<file path="src/rtl/pc_fetch_stage_pkg.sv">
// Shared widths, reset vector and FSM encoding for the instruction fetch stage.
// Also holds the sequential-PC helper used by the fetch stage.
package pc_fetch_stage_pkg;

   localparam int unsigned ADDR_W = 32;
   localparam int unsigned INST_W = 32;

   localparam logic [ADDR_W-1:0] RESET_PC_DEFAULT = 32'hBFC0_0000;
   localparam logic [ADDR_W-1:0] PC_STEP          = 32'h0000_0004;

   // REQ: ROM request outstanding, HOLD: word buffered while ID stalls,
   // DROP: waiting to swallow a response that a flush made stale.
   typedef enum logic [1:0] {
      ST_REQ  = 2'd0,
      ST_HOLD = 2'd1,
      ST_DROP = 2'd2
   } fetch_state_e;

   // Next sequential fetch address; wraps modulo 2^32.
   function automatic logic [ADDR_W-1:0] seq_pc(input logic [ADDR_W-1:0] pc);
      return pc + PC_STEP;
   endfunction

endpackage

</file>
<file path="src/rtl/pc_fetch_stage_if_id_reg.sv">
// IF/ID pipeline register: flush clears valid, load captures a new word,
// hold freezes the contents, otherwise a bubble is inserted.
module pc_fetch_stage_if_id_reg
   import pc_fetch_stage_pkg::*;
(
   input  logic              clk,
   input  logic              rst,
   input  logic              i_flush,
   input  logic              i_load,
   input  logic              i_hold,
   input  logic [ADDR_W-1:0] i_addr,
   input  logic [INST_W-1:0] i_inst,
   output logic [ADDR_W-1:0] o_addr,
   output logic [INST_W-1:0] o_inst,
   output logic              o_valid
);

   logic [ADDR_W-1:0] r_addr;
   logic [INST_W-1:0] r_inst;
   logic              r_valid;

   // Flush outranks load and hold; data fields are left alone when invalidated.
   always_ff @(posedge clk) begin
      if (rst) begin
         r_addr  <= 32'h0000_0000;
         r_inst  <= 32'h0000_0000;
         r_valid <= 1'b0;
      end else if (i_flush) begin
         r_valid <= 1'b0;
      end else if (i_load) begin
         r_addr  <= i_addr;
         r_inst  <= i_inst;
         r_valid <= 1'b1;
      end else if (!i_hold) begin
         r_valid <= 1'b0;
      end else begin
         r_valid <= r_valid;
      end
   end

   assign o_addr  = r_addr;
   assign o_inst  = r_inst;
   assign o_valid = r_valid;

endmodule

</file>
<file path="src/rtl/pc_fetch_stage.sv">
// Instruction fetch stage: PC generation, ROM handshake FSM, branch delay-slot
// redirect tracking and flush handling, feeding the IF/ID register.
module pc_fetch_stage
   import pc_fetch_stage_pkg::*;
#(
   parameter logic [ADDR_W-1:0] RESET_PC = RESET_PC_DEFAULT
)(
   input  logic              clk,
   input  logic              rst,
   input  logic              stall_id,
   input  logic              flush,
   input  logic [ADDR_W-1:0] flush_pc,
   input  logic              branch_flag,
   input  logic [ADDR_W-1:0] branch_addr,
   output logic              rom_en,
   output logic [ADDR_W-1:0] rom_addr,
   input  logic              rom_ready,
   input  logic [INST_W-1:0] rom_rdata,
   output logic [ADDR_W-1:0] id_addr,
   output logic [INST_W-1:0] id_inst,
   output logic              id_valid,
   output logic              fetch_stall
);

   fetch_state_e      r_state;
   logic [ADDR_W-1:0] r_pc;
   logic [INST_W-1:0] r_buf;
   logic              r_redir_pending;
   logic [ADDR_W-1:0] r_redir_addr;

   fetch_state_e      w_state_nxt;
   logic [ADDR_W-1:0] w_pc_nxt;
   logic [INST_W-1:0] w_buf_nxt;
   logic              w_redir_pending_nxt;
   logic [ADDR_W-1:0] w_redir_addr_nxt;

   logic              w_in_req;
   logic              w_in_hold;
   logic              w_in_drop;
   logic              w_deliver;
   logic              w_branch_taken;
   logic [INST_W-1:0] w_word;

   assign w_in_req       = (r_state == ST_REQ);
   assign w_in_hold      = (r_state == ST_HOLD);
   assign w_in_drop      = (r_state == ST_DROP);
   assign w_deliver      = ((w_in_req && rom_ready) || w_in_hold) && !stall_id && !flush;
   assign w_branch_taken = branch_flag && id_valid && !stall_id;
   assign w_word         = w_in_hold ? r_buf : rom_rdata;

   // Next-state, next-PC and redirect bookkeeping.
   always_comb begin
      w_state_nxt         = r_state;
      w_pc_nxt            = r_pc;
      w_buf_nxt           = r_buf;
      w_redir_pending_nxt = r_redir_pending;
      w_redir_addr_nxt    = r_redir_addr;

      case (r_state)
         ST_REQ: begin
            if (flush) begin
               w_state_nxt = rom_ready ? ST_REQ : ST_DROP;
            end else if (rom_ready && stall_id) begin
               w_state_nxt = ST_HOLD;
               w_buf_nxt   = rom_rdata;
            end else begin
               w_state_nxt = ST_REQ;
            end
         end
         ST_HOLD: begin
            if (flush || w_deliver) begin
               w_state_nxt = ST_REQ;
            end else begin
               w_state_nxt = ST_HOLD;
            end
         end
         ST_DROP: begin
            if (rom_ready) begin
               w_state_nxt = ST_REQ;
            end else begin
               w_state_nxt = ST_DROP;
            end
         end
         default: begin
            w_state_nxt = ST_REQ;
         end
      endcase

      // A branch seen without a delivery is remembered so the delay slot still goes out first.
      if (flush) begin
         w_pc_nxt            = flush_pc;
         w_redir_pending_nxt = 1'b0;
      end else if (w_deliver) begin
         if (w_branch_taken) begin
            w_pc_nxt = branch_addr;
         end else if (r_redir_pending) begin
            w_pc_nxt = r_redir_addr;
         end else begin
            w_pc_nxt = seq_pc(r_pc);
         end
         w_redir_pending_nxt = 1'b0;
      end else if (w_branch_taken) begin
         w_redir_pending_nxt = 1'b1;
         w_redir_addr_nxt    = branch_addr;
      end else begin
         w_redir_pending_nxt = r_redir_pending;
      end
   end

   // State register; reset abandons any outstanding request outright.
   always_ff @(posedge clk) begin
      if (rst) begin
         r_state         <= ST_REQ;
         r_pc            <= RESET_PC;
         r_buf           <= 32'h0000_0000;
         r_redir_pending <= 1'b0;
         r_redir_addr    <= 32'h0000_0000;
      end else begin
         r_state         <= w_state_nxt;
         r_pc            <= w_pc_nxt;
         r_buf           <= w_buf_nxt;
         r_redir_pending <= w_redir_pending_nxt;
         r_redir_addr    <= w_redir_addr_nxt;
      end
   end

   pc_fetch_stage_if_id_reg u_if_id (
      .clk     (clk),
      .rst     (rst),
      .i_flush (flush),
      .i_load  (w_deliver),
      .i_hold  (stall_id),
      .i_addr  (r_pc),
      .i_inst  (w_word),
      .o_addr  (id_addr),
      .o_inst  (id_inst),
      .o_valid (id_valid)
   );

   assign rom_en      = w_in_req;
   assign rom_addr    = r_pc;
   assign fetch_stall = (w_in_req && !rom_ready) || w_in_drop;

endmodule

</file>
<file path="config.mk">
export PLATFORM = ihp-sg13g2
export DESIGN_NAME = pc_fetch_stage
export DESIGN_NICKNAME = d
export VERILOG_FILES = /design/src/rtl/pc_fetch_stage_pkg.sv /design/src/rtl/pc_fetch_stage_if_id_reg.sv /design/src/rtl/pc_fetch_stage.sv
export SDC_FILE = /design/constraint.sdc
export NUM_CORES = 1
export LEC_CHECK = 0
export CAP_MARGIN = 40
export CORE_ASPECT_RATIO = 1.5
export CORE_MARGIN = 22
export CORE_UTILIZATION = 45
export DETAILED_ROUTE_END_ITERATION = 10
export DONT_BUFFER_PORTS = 1
export PLACE_DENSITY = 0.67
export SETUP_SLACK_MARGIN = 0.3
export SYNTH_ARGS = -nofsm -noshare
export SYNTH_HDL_FRONTEND = slang
export SYNTH_HIERARCHICAL = 1
export SYNTH_SLANG_ARGS = --single-unit
</file>
<file path="constraint.sdc">
create_clock -name clk -period 1.55 [get_ports clk]
set_input_delay 0.0775 -clock clk [delete_from_list [all_inputs] [get_ports clk]]
set_output_delay 0.0775 -clock clk [all_outputs]
set_load 0.01 [all_outputs]
</file>
# Yosys cells after proc, flatten, opt, wreduce, memory -nomap -nowiden
# Index checks and enable logic that the tools add are counted.
[word_totals]
regBits = 164
input_bits = 102
output_inout_bits = 99
wordCells = 46
[op_classes]
n_addsub = 1
n_eq_ne = 3
n_mux = 12
bitwise = 2
n_reduce_logical = 20
[op_table]
columns = ["operator", "count"]
rows = [
  ["32-bit two-way mux", 5],
  ["32-bit by 3-bit adder with 32-bit output, second input constant", 1],
  ["1-bit logical AND", 7],
  ["2-bit case mux with 3 select lines", 1],
  ["3-bit AND reduction", 2],
  ["1-bit two-way mux", 4],
  ["2-bit two-way mux", 2],
  ["1-bit logical NOT", 3],
  ["1-bit logical OR", 3],
  ["3-bit OR reduction", 1],
  ["2-bit by 1-bit equality test with 1-bit output, second input constant", 1],
  ["2-bit equality test, second input constant", 1],
  ["2-bit logical NOT", 1],
  ["2-bit by 1-bit != test with 1-bit output, second input constant", 1],
  ["1-bit inverter", 2],
  ["2-bit AND reduction", 1],
  ["2-bit nonzero test", 1],
  ["2-bit OR reduction", 1],
]

# Logic depth before layout (Yosys ltp)
# Gate-level depths: netlist (run 1).
[logic_depth]
depth_word = 8
depth_mapped = 9
mapped_depth_nobuf = 6

# Hierarchy
# Netlist (run 1), hierarchy kept.
[by_module_without_submodules]
columns = ["module", "instances", "cells_per_inst", "area_each_um2", "seq_area_each_um2"]
rows = [
  ["pc_fetch_stage", 1, 762, 11236.2, 4849.9],
  ["pc_fetch_stage_if_id_reg", 1, 283, 6014.7, 3184.3],
]

# Worst setup path after synthesis (run 1)
# Ideal clock, no wire load.
[synth_timing]
path_type = "flip-flop to flip-flop"
start = "register r_pc[3] (netlist: rom_addr[3])"
end = "register r_pc[31] (netlist: rom_addr[31])"
setup_ns = 0.119
t_arrival_ns = 1.315
t_required_ns = 1.431
setup_slack_ns = 0.116
path_stages_with_launch = 9
n_path_buf = 3
period_less_slack_ns = 1.434
path_cell_list = "dfrbpq_1 -> buf_8 -> nand4_1 -> buf_4 -> or4_1 -> buf_1 -> nor4_1 -> mux2_1 -> or2_1"
[synth_via]
elab_chain_len = 5
[synth_lines]
columns = ["element", "line", "source"]
rows = [
  ["from (decl)", "pc_fetch_stage.sv:26", "logic [ADDR_W-1:0] r_pc;"],
  ["from (signal assigned)", "pc_fetch_stage.sv:120", "r_pc <= w_pc_nxt;"],
  ["32-bit by 3-bit adder with 32-bit output", "pc_fetch_stage_pkg.sv:21", "return pc + PC_STEP;"],
  ["32-bit two-way mux", "pc_fetch_stage.sv:96", "end else if (r_redir_pending) begin"],
  ["32-bit two-way mux", "pc_fetch_stage.sv:94", "if (w_branch_taken) begin"],
  ["32-bit two-way mux", "pc_fetch_stage.sv:93", "end else if (w_deliver) begin"],
  ["32-bit two-way mux", "pc_fetch_stage.sv:90", "if (flush) begin"],
]
# No other way between the ends. The select of a mux whose other input is x is not followed.
# A chain may end at the register's enable or synchronous reset.

# Final worst setup path (run 1)
[layout_timing]
start = "register r_pc[5] (netlist: rom_addr[5])"
end = "register r_pc[26] (netlist: rom_addr[26])"
# Same word-level chain as after synthesis.

==> results.json, run 1 <==
{
  "drc": 0,
  "fin_worst_skew_ns": 0.00928,
  "path_cells": "nand4_1, buf_2, or4_2, buf_8, buf_8, or4_1, a21o_1, nand3_1",
  "cp-endpoint": "rom_addr[26]",
  "comb_power_share": 0.078,
  "p_int_mw": 9.42,
  "reg2reg_from": "rom_addr[5]",
  "r2r_slack_ns": 0.13,
  "dieHeight_um": 284,
  "hpwl_um": 29000,
  "cp_top_family": "simple AND/OR/NAND/NOR gates",
  "firstDrtPassIters": 5,
  "p_sw_mw": 1.90,
  "tap_cells": 0,
  "post-route-util": 0.611,
  "path_depth": 8,
  "power.leakage_nw": 1100,
  "slew_headroom": 0.840,
  "postSynthCellCount": 1045,
  "io_buffers": 0,
  "clkPwrFrac": 0.399,
  "postLayoutCellArea_um2": 23200,
  "post-route-period-util": 0.914,
  "power.total_mw": 11.3,
  "synth-seq-cells": 164,
  "instances_no_fill": 1464,
  "cts.clk_slew.worst_paths_ns": 0.03,
  "ys_seq_area_frac": 0.466,
  "worstRegToRegCells": 8,
  "cap_violations": 0,
  "cts.sinks": 164,
  "cp-start-kind": "flip-flop",
  "slowest_stage": "or4_2",
  "grt_max_degree": 233,
  "area_growth_pct": 34.5,
  "cp-startpoint": "rom_addr[5]",
  "tightestPinTransition_ns": 0.401,
  "final-setup-viol-count": 0,
  "rsz0062_at_grt": "yes",
  "initial_core_util": 0.455,
  "cts_buffer_depth": 3,
  "cts-buffers-inserted": 49,
  "place.gp.congestion": 0.552,
  "fanout_violations": 3,
  "ir_worst_vdd_mv": 4.71,
  "crit_path_max_fanout": 6,
  "critical_path_class": "reg -> reg",
  "viasPerCell": 5.85,
  "avgSynthCellArea_um2": 16.5,
  "cp_common_cell": "buf_8",
  "yosysTopAreaCellShare": 0.466,
  "slew_violations": 0,
  "drtIter0Drc": 569,
  "setup_ws_ns": 0.133,
  "io_pins": 201,
  "diodes": 0,
  "seq_area_um2": 8050,
  "overflow": 0,
  "layout_min_cycle_time_ns": 1.42,
  "cellPowerDensity_nw_per_um2": 488,
  "max_freq_mhz": 706,
  "clock_latency_ns": 0.38,
  "pwr-share-seq": 0.523,
  "synth_area_um2": 17300,
  "cts_tree": "built",
  "hp-class": "in -> reg",
  "drive_above_1_share": 0.108,
  "grt_first_pass_wirelength_um": 61500,
  "setup_tns_ns": 0,
  "r2r_end": "rom_addr[26]",
  "cp.required_ns": 1.80,
  "core_area_um2": 38000,
  "die_w_um": 204,
  "grt_util_all_layers": 0.0935,
  "antenna_left": 0,
  "finalNetCount": 1562,
  "hold_ws_ns": -0.107,
  "max_stage_delay_ns": 0.28,
  "hold_viol": 55,
  "failed_checks": "hold timing, fanout limit",
  "fillers": 1897,
  "antenna_found_initial": 0,
  "crit_buf_inv": 3,
  "vias": 8560,
  "status": "complete, but fails checks",
  "placed_area_um2": 18400,
  "grt_pass1_vias": 8640,
  "wire_per_inst_um": 28.9,
  "dp.cells": 1225,
  "dieArea_um2": 57900,
  "endpoint_kind": "flip-flop",
  "yosys-top-cells-area": "dfrbpq_1 (47%), mux2_1 (12%), nor2b_1 (6.9%)",
  "ys_types": 33,
  "yosys.area.top_type": "dfrbpq_1",
  "drt-total-wl_um": 42300,
  "rows": 63,
  "multi_input_area_um2": 8190,
  "cts-root-buf": "buf_8",
  "place_ws_ns": 0.132,
  "crit_arrival_ns": 1.67,
  "ys.warnings.count": 4,
  "p_sw_frac": 0.168,
  "h-tree-depth": 5
}
what timing repair did:
item / 4_1_cts / 5_1_grt
endpoints found under the hold margin: 144 / 63
pin swaps: 9 / 21
hold buffers: 131 / 12
resized for setup: 32 / 65
setup buffers: 10 / 29
endpoints found under the setup margin: 123 / 111
synthesized netlist by cell type:
cell / n
a21o_1: 15
a21oi_1: 100
a221oi_1: 18
a22oi_1: 10
and2_1: 18
and3_1: 7
and4_1: 5
buf_1: 54
buf_16: 6
buf_2: 19
buf_4: 6
buf_8: 5
dfrbpq_1: 164
inv_1: 30
mux2_1: 113
nand2_1: 162
nand2b_1: 7
nand3_1: 15
nand3b_1: 2
nand4_1: 18
nor2_1: 29
nor2b_1: 132
nor2b_2: 1
nor3_1: 23
nor4_1: 16
nor4_2: 2
o21ai_1: 36
or2_1: 8
or3_1: 4
or4_1: 3
tiehi: 2
xnor2_1: 9
xor2_1: 6
worst min-delay path by stage:
stage / from / endpoint / slack, ns / cells after the start
detailed placement: branch_addr[17] / r_redir_addr[17] / 0.19 / 2
global placement: branch_addr[15] / r_redir_addr[15] / 0.19 / 2
finish: rst / rom_addr[10] / -0.11 / 3
floorplan: flush / u_if_id/o_valid / 0.14 / 1
CTS: rst / r_redir_addr[1] / -0.20 / 1
global route: rom_rdata[30] / u_if_id/o_inst[30] / 0.004 / 3
sequential cells by signal, summed over array words and instances, names as in the netlist:
register         count
rom_addr            32
r_buf               32
u_if_id/o_inst      32
u_if_id/o_valid      1
r_redir_pending      1
r_redir_addr        32
u_if_id/o_addr      32
r_state              2
logic make-up after synthesis:
kind of cell / after synthesis / share of synthesized area
muxes: 113 / 0.119
buffers and inverters: 120 / 0.0698
xor gates and xnor gates: 15 / 0.0126
AOI/OAI and AO/OA: 179 / 0.104
other: 2 / 0.000841
DFF: 164 / 0.466
and+or+nand+nor: 452 / 0.228
metal layers:
layer	up-vias	wire, µm	GRT usage
Metal1	4358	-	-
Metal2	3904	22200	0.238
Metal3	296	17500	0.140
Metal4	2	2560	0.00764
Metal5	-	24	0
area by class of cell:
class | count | area share
Multi-Input combinational cell | 759 | 0.353
Sequential cell | 164 | 0.347
Timing Repair Buffer | 292 | 0.175
Clock buffer | 51 | 0.0655
Tie cell | 164 | 0.0513
Inverter | 30 | 0.00720
Clock inverter | 4 | 0.000939
worst min-delay path, stage by stage:
cell and delay (ns):
a21oi_1 0.04, o21ai_1 0.04, nor2_1 0.03
power groups by stage:
stage	clock network, mW	logic, mW	registers, mW
2_1_floorplan	0	0.483	5.97
3_3_place_gp	0	0.542	5.97
3_5_place_dp	0	0.546	5.97
4_1_cts	4.57	0.770	5.93
5_1_grt	4.77	0.962	5.93
6_report	4.51	0.886	5.93
cells in the final DEF, fill, tap and decap left out, types with 5 or more instances in the layout:
master,synthesis,final
nor2_1,29,28
dfrbpq_2,0,6
a21o_1,15,15
tiehi,2,164
nor4_2,2,12
buf_16,6,25
nor2b_1,132,132
and2_1,18,17
mux2_1,113,113
nand2_2,0,5
nand4_1,18,18
a21oi_1,100,96
buf_4,6,10
a22oi_1,10,10
dfrbpq_1,164,158
buf_2,19,40
xnor2_1,9,9
or2_1,8,8
nand3_1,15,15
nor3_1,23,19
inv_1,30,32
and3_1,7,7
nand2b_1,7,7
buf_8,5,44
o21ai_1,36,36
nand2_1,162,157
a221oi_1,18,18
buf_1,54,83
dlygate4sd3_1,0,141
nor4_1,16,6
xor2_1,6,6
Power figures use the tool's default switching activity.
==> run 2: changes to the inputs <==
Settings changed: CORE_ASPECT_RATIO 1.5 to 0.5.
==> results.json, run 2 (same netlist as run 1, synthesis figures left out) <==
{
  "drt-total-wl_um": 45100,
  "max_freq_mhz": 743,
  "power.total_mw": 11.4,
  "area_growth_pct": 34.9,
  "crit_arrival_ns": 1.60,
  "setup_ws_ns": 0.205,
  "cts-buffers-inserted": 49,
  "dieHeight_um": 182,
  "vias": 8868,
  "power.leakage_nw": 1070,
  "drtIter0Drc": 706,
  "slowest_stage": "nor4_2",
  "final-setup-viol-count": 0,
  "cts.clk_slew.worst_paths_ns": 0.03,
  "tap_cells": 0,
  "placed_area_um2": 18300,
  "post-route-period-util": 0.868,
  "setup_tns_ns": 0,
  "cp-start-kind": "flip-flop",
  "cp_common_cell": "buf_2",
  "dp.cells": 1221,
  "dieArea_um2": 58500,
  "hp-class": "in -> reg",
  "postLayoutCellArea_um2": 23300,
  "wire_per_inst_um": 30.8,
  "diodes": 0,
  "failed_checks": "hold timing, fanout limit",
  "clock_latency_ns": 0.37,
  "rsz0062_at_grt": "yes",
  "place_ws_ns": 0.0637,
  "io_buffers": 0,
  "overflow": 0,
  "hpwl_um": 30900,
  "endpoint_kind": "flip-flop",
  "grt_util_all_layers": 0.0940,
  "h-tree-depth": 5,
  "io_pins": 201,
  "cp.required_ns": 1.81,
  "instances_no_fill": 1465,
  "grt_first_pass_wirelength_um": 63600,
  "tightestPinTransition_ns": 0.814,
  "fanout_violations": 4,
  "fin_worst_skew_ns": 0.00901,
  "cts_tree": "built",
  "slew_violations": 0,
  "place.gp.congestion": 0.495,
  "hold_viol": 38,
  "ir_worst_vdd_mv": 9.42,
  "drc": 0,
  "path_cells": "nand4_1, buf_2, nor4_2, buf_2, xnor2_1, o21ai_1, a21o_1",
  "cts.sinks": 164,
  "viasPerCell": 6.05,
  "max_stage_delay_ns": 0.22,
  "post-route-util": 0.618,
  "initial_core_util": 0.459,
  "firstDrtPassIters": 5,
  "rows": 36,
  "cellPowerDensity_nw_per_um2": 489,
  "die_w_um": 321,
  "drive_above_1_share": 0.0983,
  "layout_min_cycle_time_ns": 1.35,
  "crit_path_max_fanout": 6,
  "antenna_left": 0,
  "finalNetCount": 1563,
  "hold_ws_ns": -0.104,
  "critical_path_class": "reg -> reg",
  "core_area_um2": 37600,
  "cts-root-buf": "buf_8",
  "layout_common_cells": "dlygate4sd3_1 (164), tiehi (164), nand2_1 (159)",
  "antenna_found_initial": 0,
  "status": "complete, but fails checks",
  "slew_headroom": 0.675,
  "cap_violations": 0,
  "grt_pass1_vias": 8774,
  "cts_buffer_depth": 3,
  "grt_max_degree": 233
}
[run 2: cell types whose count changed in the layout (fill, tap and decap cells not counted), moves of 8 or more]
cell / before / now
dfrbpq_1: 158 / 150
dfrbpq_2: 6 / 14
dlygate4sd3_1: 141 / 164
buf_2: 40 / 22
[run 2: worst max-delay path, delay by kind of cell, from the launching register on]
kind | cells | cell delay (ns)
buf+inv | 2 | 0.33
flops | 1 | 0.19
simple gates | 2 | 0.38
xor+xnor | 1 | 0.11
compound gates | 2 | 0.20
[run 2: final timing paths]
path / startpoint / endpoint / slack (ns) / depth (start not counted)
min: rst / rom_addr[8] / -0.10 / 2
max: rom_addr[2] / rom_addr[18] / 0.20 / 7
max reg2reg: rom_addr[2] / rom_addr[18] / 0.20 / 7
min reg2reg: r_buf[10] / r_buf[10] / 0.30 / 2
[run 2: cell type report]
cell class,instances,area [µm²]
Timing Repair Buffer,293,4120
Inverter,30,167
Sequential cell,164,8060
Clock inverter,4,21.8
Multi-Input combinational cell,759,8190
Fill cell,1901,14400
Tie cell,164,1190
Clock buffer,51,1520
[run 2: what timing repair did]
action,in CTS,in global routing
gates cloned,0,0
hold endpoints to repair,155,88
setup buffers,13,11
resized for setup,29,55
pin swaps,11,20
endpoints found under the setup margin,132,124
hold buffers,143,22
[run 2: power breakdown]
| part | total (mW) | internal, mW | switching [mW] |
|---|---|---|---|
| sequential | 5.94 | 5.86 | 0.0753 |
| combinational | 0.897 | 0.478 | 0.419 |
| clock | 4.54 | 3.08 | 1.46 |
[run 2: per-layer routing]
metal	wire, µm	track usage
Metal5	126	0
Metal4	2810	0.00550
Metal3	17600	0.136
Metal2	24600	0.247
